**config.mk**
```make
export PLATFORM = asap7
export DESIGN_NAME = cdc_hs_tx
export DESIGN_NICKNAME = d
export VERILOG_FILES = /design/src/rtl/cdc_hs_tx_pkg.sv /design/src/rtl/dff_chain2.sv /design/src/rtl/cdc_hs_tx.sv
export SDC_FILE = /design/constraint.sdc
export NUM_CORES = 1
export LEC_CHECK = 0
export BUFFER_PORTS_ARGS = -buffer_cell BUFx2_ASAP7_75t_R
export CORE_MARGIN = 2.5
export CORE_UTILIZATION = 37
export CORNER = TC
export DETAILED_ROUTE_END_ITERATION = 10
export GPL_TIMING_DRIVEN = 0
export MAX_ROUTING_LAYER = M5
export PLACE_DENSITY = 0.62
export SYNTH_ARGS = -nofsm -noshare
export SYNTH_HDL_FRONTEND = slang
export SYNTH_SLANG_ARGS = --single-unit
export TNS_END_PERCENT = 20
```
**constraint.sdc**
```tcl
# times in ps, capacitances in fF
create_clock -name clk -period 725 [get_ports clk]
set_input_delay 72.5 -clock clk [delete_from_list [all_inputs] [get_ports clk]]
set_output_delay 72.5 -clock clk [all_outputs]
set_load 2 [all_outputs]
```
**src/rtl/cdc_hs_tx_pkg.sv**
```systemverilog
// Shared definitions for the four-phase req/ack transmitter:
// FSM state encoding and default widths.
package cdc_hs_tx_pkg;

  localparam int DEF_DW    = 32;
  localparam int DEF_TMO_W = 8;

  typedef enum logic [1:0] {
    IDLE = 2'd0,
    REQ  = 2'd1,
    REL  = 2'd2
  } state_e;

endpackage

```
**src/rtl/dff_chain2.sv**
```systemverilog
// Two-stage synchroniser for a single level signal arriving from another clock domain.
module dff_chain2 (
  input  logic clk,
  input  logic rst_n,
  input  logic d,
  output logic q
);

  logic r_s1;
  logic r_s2;

  always_ff @(posedge clk or negedge rst_n) begin
    if (!rst_n) begin
      r_s1 <= 1'b0;
      r_s2 <= 1'b0;
    end else begin
      r_s1 <= d;
      r_s2 <= r_s1;
    end
  end

  assign q = r_s2;

endmodule

```
**src/rtl/cdc_hs_tx.sv**
```systemverilog
// Source-domain side of a four-phase req/ack CDC handshake with
// completion pulse and sticky timeout flag.
module cdc_hs_tx
  import cdc_hs_tx_pkg::*;
#(
  parameter int DW    = DEF_DW,
  parameter int TMO_W = DEF_TMO_W
) (
  input  logic          clk,
  input  logic          rst_n,
  input  logic          src_valid,
  output logic          src_ready,
  input  logic [DW-1:0] src_data,
  output logic          tx_req,
  output logic [DW-1:0] tx_data,
  input  logic          tx_ack,
  output logic          busy,
  output logic          done,
  output logic          err,
  input  logic          err_clr
);

  localparam logic [TMO_W-1:0] CNT_MAX = '1;

  state_e           r_state;
  state_e           w_state_next;
  logic             r_req;
  logic             w_req_next;
  logic [DW-1:0]    r_data;
  logic             r_done;
  logic             w_done_next;
  logic             r_err;
  logic             w_err_next;
  logic [TMO_W-1:0] r_cnt;
  logic [TMO_W-1:0] w_cnt_next;
  logic             w_ack_s;
  logic             w_accept;
  logic             w_sat;

  dff_chain2 u_ack_sync (
    .clk   (clk),
    .rst_n (rst_n),
    .d     (tx_ack),
    .q     (w_ack_s)
  );

  // A lingering ack in IDLE blocks new words until the receiver has released it.
  assign src_ready = (r_state == IDLE) && !w_ack_s;
  assign w_accept  = src_valid && src_ready;

  always_comb begin
    w_state_next = r_state;
    w_req_next   = r_req;
    w_done_next  = 1'b0;
    case (r_state)
      IDLE: begin
        if (w_accept) begin
          w_state_next = REQ;
          w_req_next   = 1'b1;
        end
      end
      REQ: begin
        if (w_ack_s) begin
          w_state_next = REL;
          w_req_next   = 1'b0;
        end
      end
      REL: begin
        if (!w_ack_s) begin
          w_state_next = IDLE;
          w_done_next  = 1'b1;
        end
      end
      default: begin
        w_state_next = IDLE;
        w_req_next   = 1'b0;
      end
    endcase
  end

  // Timeout only flags; the handshake keeps waiting for the ack.
  always_comb begin
    w_cnt_next = r_cnt;
    if (w_accept) begin
      w_cnt_next = '0;
    end else if ((r_state == REQ) && (r_cnt != CNT_MAX)) begin
      w_cnt_next = r_cnt + 1'b1;
    end
    w_sat = (w_cnt_next == CNT_MAX) && (r_cnt != CNT_MAX);
    if (w_sat) begin
      w_err_next = 1'b1;
    end else if (err_clr) begin
      w_err_next = 1'b0;
    end else begin
      w_err_next = r_err;
    end
  end

  always_ff @(posedge clk or negedge rst_n) begin
    if (!rst_n) begin
      r_state <= IDLE;
      r_req   <= 1'b0;
      r_data  <= '0;
      r_done  <= 1'b0;
      r_err   <= 1'b0;
      r_cnt   <= '0;
    end else begin
      r_state <= w_state_next;
      r_req   <= w_req_next;
      r_done  <= w_done_next;
      r_err   <= w_err_next;
      r_cnt   <= w_cnt_next;
      if (w_accept) begin
        r_data <= src_data;
      end
    end
  end

  assign tx_req  = r_req;
  assign tx_data = r_data;
  assign busy    = (r_state != IDLE);
  assign done    = r_done;
  assign err     = r_err;

endmodule

```
==> metrics.txt, run 1 <==
IO Pins=74; Initial Util=0.392; launch point of the worst path=r_state[0]; CTS sink count=47; placed insts=391; peak supply drop=0.000922 V; first-pass GRT wire length=1.12 mm; Cell variety after synth=20; commonest non-fill, non-tap cell in the layout=BUFx2; worst-margin pin slew=204 ps; post-synthesis async set-or-reset flop share=1.00; die height=roughly 14 um; CTS tree=done; final period utilization=0.469; cts bufs inserted=5; final slew viol count=0; Sum Neg Setup Slack=0 ps; worst r2r dst=err; flop-to-flop setup slack=439 ps; Cell Pwr Density=4470 nW/um2; RSZ-0062 raised after global routing=false; run status=finished clean; GRT Total Usage=0.0573; clock skew=6.35 ps; Place WS=between 400 and 500 ps; Die ar.=198 um2; fmax=2940 MHz; CP arrival=roughly 270 ps; clk slew on worst S/H paths=slightly above 40 ps; top cell type's share of synthesized area=0.584; Syn Area/Cell=0.147 um2; count of final hold-check violations=0; cts hold-fix bufs=0; crit path max fanout=10; final core occ=0.516; number of global-route vias before repair=2124; critical path capture point type=output pin; # Post-CTS Setup Buffers=0; Seq/Total Area, Yosys=0.584; min cycle time layout=340 ps; CP Class=reg -> out; gp weighted congestion=0.518; wire per inst=1.84 um; CP Launch Type=flip-flop; port bufs=73; Sequential Area=17.8 um2; first drt pass iteration count=2; relative slew slack=0.362; CTS max path bufs=2; Final Setup Violations=0; Pleak=approximately 25 nW; worst r2r src=r_cnt[0]; # fillers=455; flops & latches, synth=between 40 and 50; crit path capture=src_ready; drt drc=0; antenna cells=0; P&R area growth vs syn=31.8%; worst path required time=653 ps; DP HPWL=562 um; largest cells by area after synthesis=DFFASRHQNx1 (58%), AND3x1 (10%), AO21x1 (8.6%); synthesized instance count=208; Starting DRT DRC Count=19; largest net degree at the start of global routing=48; Clock Root Buffer=BUFx2; Multi-input gate area=9.96 um2; Final #Nets=371; max-cap check violation count=0; final wirelength=731 um; Via-to-Cell Ratio=5.73; H-tree depth=2; grt total ovfl=0; top_reg_cell synth=DFFASRHQNx1; cell taking the most area after synthesis=DFFASRHQNx1; min-delay worst type=in -> reg; Final ANT Viol Nets=0; setup ws final=385 ps; Resized Gates After CTS=0; FP Rows=32; share of layout cells above drive strength 1=0.314; most frequent cells in the layout=BUFx2 (91), DFFASRHQNx1 (47), TIEHIx1 (47); area of the mapped netlist=roughly 31 um2; YS warnings=1; Clk Latency, worst-skew pair=55 ps; CORE AREA=77.9 um2; die width=14.1 um; Non-Filler Instances=398; Via Count=roughly 2300; Worst Reg-to-Reg Cells=5
synthesized netlist by cell type (2+ instances only):
cell type / n
AO32x1: 2
INVx1: 42
OR4x1: 5
BUFx2: 12
OA21x2: 4
OAI21x1: 2
OR2x2: 4
NAND2x1: 7
AOI21x1: 3
OA211x2: 2
AND2x2: 3
DFFASRHQNx1: 47
OR3x1: 4
AO21x1: 30
AND3x1: 35
NOR3x1: 2
report_power, final:
| group | switching, mW | internal [mW] | leakage (nW) | total, mW |
|---|---|---|---|---|
| clock | 0.0232 | 0.00903 | 0.486 | 0.0322 |
| combinational | 0.0333 | 0.0283 | 16.5 | 0.0616 |
| sequential | 0.00633 | 0.0799 | 7.83 | 0.0862 |
cell families after synthesis:
logic type / synth area share
buffers and inverters: 0.0888
AO/OA/AOI/OAI: 0.140
other: 0.00143
AND/OR/NAND/NOR: 0.186
flip-flops: 0.584
stage by stage:
stage                     hold WS (ps)  power [mW]  cell area, um2
final                             8.84       0.180            40.2
after global routing              4.68       0.188            40.2
after CTS                         8.08       0.182            40.2
after detailed placement          47.7       0.151            39.7
after global placement            47.2       0.151            39.7
after floorplan                   46.6       0.127            32.5
registers in the layout, summed over array words and instances (netlist names):
signal / flops
done: 1
err: 1
r_cnt: 8
r_state: 2
tx_data: 32
tx_req: 1
u_ack_sync.q: 1
u_ack_sync.r_s1: 1
worst min-delay path by stage:
stage                     from         endpoint  depth (start not counted)
6_report                tx_ack  u_ack_sync.r_s1                          1
5_1_grt                 tx_ack  u_ack_sync.r_s1                          1
4_1_cts                 tx_ack  u_ack_sync.r_s1                          1
3_5_place_dp   u_ack_sync.r_s1     u_ack_sync.q                          1
3_3_place_gp   u_ack_sync.r_s1     u_ack_sync.q                          1
2_1_floorplan  u_ack_sync.r_s1     u_ack_sync.q                          1
area by class of cell:
| cell class | instances | area share |
|---|---|---|
| plain buffers | 12 | 0.0217 |
| well taps | 64 | 0.0464 |
| clock inverters | 1 | 0.00181 |
| flip-flops and latches | 47 | 0.443 |
| multi-input cells | 106 | 0.247 |
| tie cells | 47 | 0.0511 |
| repair buffers | 73 | 0.132 |
| inverters | 42 | 0.0457 |
| clock buffers | 6 | 0.0109 |
per-layer routing:
layer / routed length (um) / up-vias / global-route usage / part of all wire
M7: 0 / - / - / 0
M6: 0 / 0 / - / 0
M5: 47 / 0 / 0.0176 / 0.064
M4: 89 / 41 / 0.0261 / 0.12
M3: 289 / 139 / 0.0721 / 0.40
M2: 305 / 1223 / 0.103 / 0.42
M1: - / 878 / - / -
critical path: stages (launching register included):
cell	delay, ps
DFFASRHQNx1	61
BUFx2	35
AND3x1	47
BUFx2	40
BUFx2	28
Power figures use the tool's default switching activity.
==> inputs of run 2 (changes only) <==
--- a/config.mk
+++ b/config.mk
@@ -12,7 +12,7 @@
 export DETAILED_ROUTE_END_ITERATION = 10
 export GPL_TIMING_DRIVEN = 0
 export MAX_ROUTING_LAYER = M5
-export PLACE_DENSITY = 0.62
+export PLACE_DENSITY = 0.64
 export SYNTH_ARGS = -nofsm -noshare
 export SYNTH_HDL_FRONTEND = slang
 export SYNTH_SLANG_ARGS = --single-unit
==> constraint.sdc (replaced) <==
# times in ps, capacitances in fF
create_clock -name clk -period 280 [get_ports clk]
set_input_delay 28 -clock clk [delete_from_list [all_inputs] [get_ports clk]]
set_output_delay 28 -clock clk [all_outputs]
set_load 2 [all_outputs]
==> metrics.txt, run 2 (synthesis gave the netlist of run 1 again) <==
max reg flops=32; grt total ovfl=0; Final #Nets=411; max-cap check violation count=0; CTS tree=done; run status=finished clean; worst-margin pin slew=206 ps; setup ws final=4.40 ps; worst path required time=337 ps; CTS max path bufs=2; P&R area growth vs syn=42.9%; gp weighted congestion=between 0.5 and 0.6; crit path max fanout=5; Multi-input gate area=10.1 um2; wire per inst=between 1.5 and 2 um; port bufs=73; most frequent cells in the layout=BUFx2 (123), DFFASRHQNx1 (47), TIEHIx1 (47); IO Pins=74; GRT Total Usage=0.0607; H-tree depth=2; Initial Util=0.392; placed insts=391; CTS sink count=between 40 and 50; worst r2r src=r_cnt[0]; first drt pass iteration count=2; Final Setup Violations=0; Starting DRT DRC Count=47; min cycle time layout=276 ps; die width=14.1 um; share of layout cells above drive strength 1=0.390; drt drc=0; number of global-route vias before repair=2229; FP Rows=32; Via-to-Cell Ratio=roughly 5.7; CP Class=reg -> reg; fmax=3630 MHz; Sum Neg Setup Slack=0 ps; final core occ=0.560; worst r2r dst=err; final period utilization=0.984; final slew viol count=0; Pleak=between 20 and 30 nW; clock skew=5.31 ps; count of final hold-check violations=0; CP Launch Type=flip-flop; Cell Pwr Density=11500 nW/um2; WHS=approximately 3.1 ps; first-pass GRT wire length=about 1.2 mm; DP HPWL=559 um; critical path capture point type=flip-flop; Non-Filler Instances=438; final wirelength=between 700 and 800 um; antenna cells=0; Die ar.=198 um2; dpl cell area=39.7 um2; Clock Root Buffer=BUFx2; RSZ-0062 raised after global routing=false; peak supply drop=0.00294 V; Sequential Area=17.8 um2; Final ANT Viol Nets=0; Worst Reg-to-Reg Cells=5; Via Count=2484; CP arrival=332 ps; clk slew on worst S/H paths=just under 40 ps; flop-to-flop setup slack=4 ps; # fillers=416; post-route design area=43.6 um2; Power, Total=0.502 mW; relative slew slack=0.355; die height=14.1 um; Place WS=between 2 and 2.5 ps; largest net degree at the start of global routing=48; Clk Latency, worst-skew pair=55 ps; CORE AREA=77.9 um2; cts bufs inserted=5; min-delay worst type=in -> async; commonest non-fill, non-tap cell in the layout=BUFx2
-- run 2: report_power, final --
part	total (mW)	internal, mW	leakage (nW)	switching (mW)
clock	0.105	0.0452	0.887	0.0602
sequential	0.223	0.207	7.83	0.0159
combinational	0.174	0.0837	19.9	0.0905
total	0.502	0.336	28.6	0.167
-- run 2: worst max-delay path by stage --
stage,from,endpoint,slack [ps]
2_1_floorplan,r_cnt[0],err,11
3_3_place_gp,r_cnt[0],err,3
3_5_place_dp,r_cnt[0],err,2
4_1_cts,r_cnt[2],err,-0.7
5_1_grt,r_cnt[0],err,2
6_report,r_cnt[0],err,4
-- run 2: area by class of cell --
class                   count  area share
flip-flops and latches     47       0.408
multi-input cells         106       0.231
repair buffers            113       0.190
tie cells                  47      0.0471
well taps                  64      0.0428
inverters                  42      0.0421
plain buffers              12      0.0214
clock buffers               7      0.0170
-- run 2: metal layers --
layer,routed length (um),track usage,up-vias
M1,-,-,958
M2,311,0.113,1332
M3,306,0.0756,163
M4,101,0.0255,31
M5,44,0.0172,0
M6,0,-,0
M7,0,-,-
-- run 2: repair_timing --
action | CTS | global route
setup buffers | 0 | 5
setup endpoints to repair | 2 | 2
hold endpoints to repair | 31 | 2
gates resized for setup | 3 | 2
hold buffers | 33 | 2
pin swaps | 0 | 2
-- run 2: critical path, stage by stage (launching register included) --
cell,delay [ps]
DFFASRHQNx1,81
OR4x1,47
OR5x1,55
OA21x2,24
OA211x2,37
AO32x1,32
==> inputs of run 3 (changes only) <==
--- a/config.mk
+++ b/config.mk
@@ -6,6 +6,7 @@
 export NUM_CORES = 1
 export LEC_CHECK = 0
 export BUFFER_PORTS_ARGS = -buffer_cell BUFx2_ASAP7_75t_R
+export CORE_ASPECT_RATIO = 1.5
 export CORE_MARGIN = 2.5
 export CORE_UTILIZATION = 37
 export CORNER = TC
==> metrics.txt, run 3 (synthesis gave the netlist of run 1 again) <==
final core occ=0.551; port bufs=73; CTS sink count=47; CORE AREA=79.3 um2; FP Rows=40; crit path max fanout=5; max reg flops=32; Final Setup Violations=0; Sum Neg Setup Slack=0 ps; first drt pass iteration count=4; clk slew on worst S/H paths=between 20 and 30 ps; Via Count=2450; Int Power=approximately 0.34 mW; grt total ovfl=0; Worst Reg-to-Reg Cells=5; Starting DRT DRC Count=84; cts bufs inserted=5; Final #Nets=406; WHS Path Cells=3; gp weighted congestion=between 0.5 and 0.6; CTS max path bufs=2; RSZ-0062 raised after global routing=false; Clock Root Buffer=BUFx4; CP arrival=330 ps; relative slew slack=0.360; commonest non-fill, non-tap cell in the layout=BUFx2; die width=12.4 um; final wirelength=750 um; final period utilization=0.984; count of final hold-check violations=0; first-pass GRT wire length=1.17 mm; worst path required time=around 330 ps; final slew viol count=0; GRT Total Usage=0.0593; sw frac=0.332; Final ANT Viol Nets=0; antenna cells=0; peak supply drop=between 0.003 and 0.004 V; die height=16.1 um; DP HPWL=569 um; CP Launch Type=flip-flop; sequential share of power=0.436; fmax=3630 MHz; share of layout cells above drive strength 1=0.384; number of global-route vias before repair=2337; CTS tree=done; clock share of power=0.223; critical path capture point type=flip-flop; clock skew=3.61 ps; Clk Latency, worst-skew pair=approximately 57 ps; Cell Pwr Density=11700 nW/um2; Pleak=28.2 nW; most frequent cells in the layout=BUFx2 (113), DFFASRHQNx1 (47), TIEHIx1 (47); IO Pins=74; CP Class=reg -> reg; min cycle time layout=approximately 280 ps; H-tree depth=2; NetSw=0.170 mW; max-cap check violation count=0; run status=finished clean; Comb power frac=0.341; P&R area growth vs syn=43.3%; worst-margin pin slew=205 ps; Via-to-Cell Ratio=5.44; largest net degree at the start of global routing=48; drt drc=0; # fillers=475; Initial Util=0.385; wire per inst=1.67 um; min-delay worst type=in -> reg; Die ar.=200 um2
==> run 3: stage by stage <==
stage,hold WS (ps),instance area [um2],worst slack (ps),power [mW],std cells
global placement,33.6,40.2,2.40,0.390,407
CTS,1.16,43.3,0.570,0.512,446
global route,1.21,43.7,1.40,0.533,450
floorplan,6.84,32.5,11.2,0.328,254
finish,3.77,43.7,4.37,0.512,450
detailed placement,33.7,40.2,1.09,0.391,407
==> run 3: what timing repair did <==
| action | in CTS | in global routing |
|---|---|---|
| endpoints found under the hold margin | 30 | 0 |
| hold buffers | 32 | 0 |
| endpoints found under the setup margin | 2 | 22 |
| pin swaps | 1 | 2 |
| gates resized for setup | 2 | 3 |
| setup buffers | 0 | 4 |
==> run 3: per-layer routing <==
metal / GRT usage / wire length [um] / up-vias / share of wire
M6: - / 0 / 0 / 0
M3: 0.0882 / 360 / 125 / 0.48
M7: - / 0 / - / 0
M4: 0.0169 / 66 / 54 / 0.088
M2: 0.0898 / 250 / 1322 / 0.33
M5: 0.0280 / 72 / 0 / 0.096
M1: - / - / 949 / -
==> run 3: worst max-delay path: stages (launching register included) <==
cell	delay, ps
DFFASRHQNx1	77
OR4x1	51
OR4x1	50
OR4x1	45
AND2x2	22
AO32x1	27
==> run 3: layout make-up <==
cell class              count  area [um2]  share of cell area
clock inverters             1       0.102             0.00233
tie cells                  47        2.06              0.0470
inverters                  42        1.84              0.0420
flip-flops and latches     47        17.8               0.407
multi-input cells         106        9.97               0.228
clock buffers               7       0.758              0.0173
plain buffers              11       0.860              0.0197
repair buffers            109        8.00               0.183
well taps                  80        2.33              0.0533
==> run 3: worst paths after layout <==
kind | startpoint | to | slack (ps)
min | src_data[28] | tx_data[28] | 4
min reg2reg | u_ack_sync.r_s1 | u_ack_sync.q | 46
max reg2reg | r_cnt[0] | err | 4
min in group asynchronous | rst_n | tx_data[13] | 5
max | r_cnt[0] | err | 4
max in group asynchronous | rst_n | err | 234
==> run 3: power by group through the flow <==
| stage | Clock (mW) | Sequential, mW | Combinational (mW) |
|---|---|---|---|
| after floorplan | 0 | 0.227 | 0.101 |
| after global placement | 0 | 0.229 | 0.161 |
| after detailed placement | 0 | 0.229 | 0.162 |
| after CTS | 0.118 | 0.224 | 0.170 |
| after global routing | 0.122 | 0.225 | 0.186 |
| final | 0.114 | 0.223 | 0.174 |
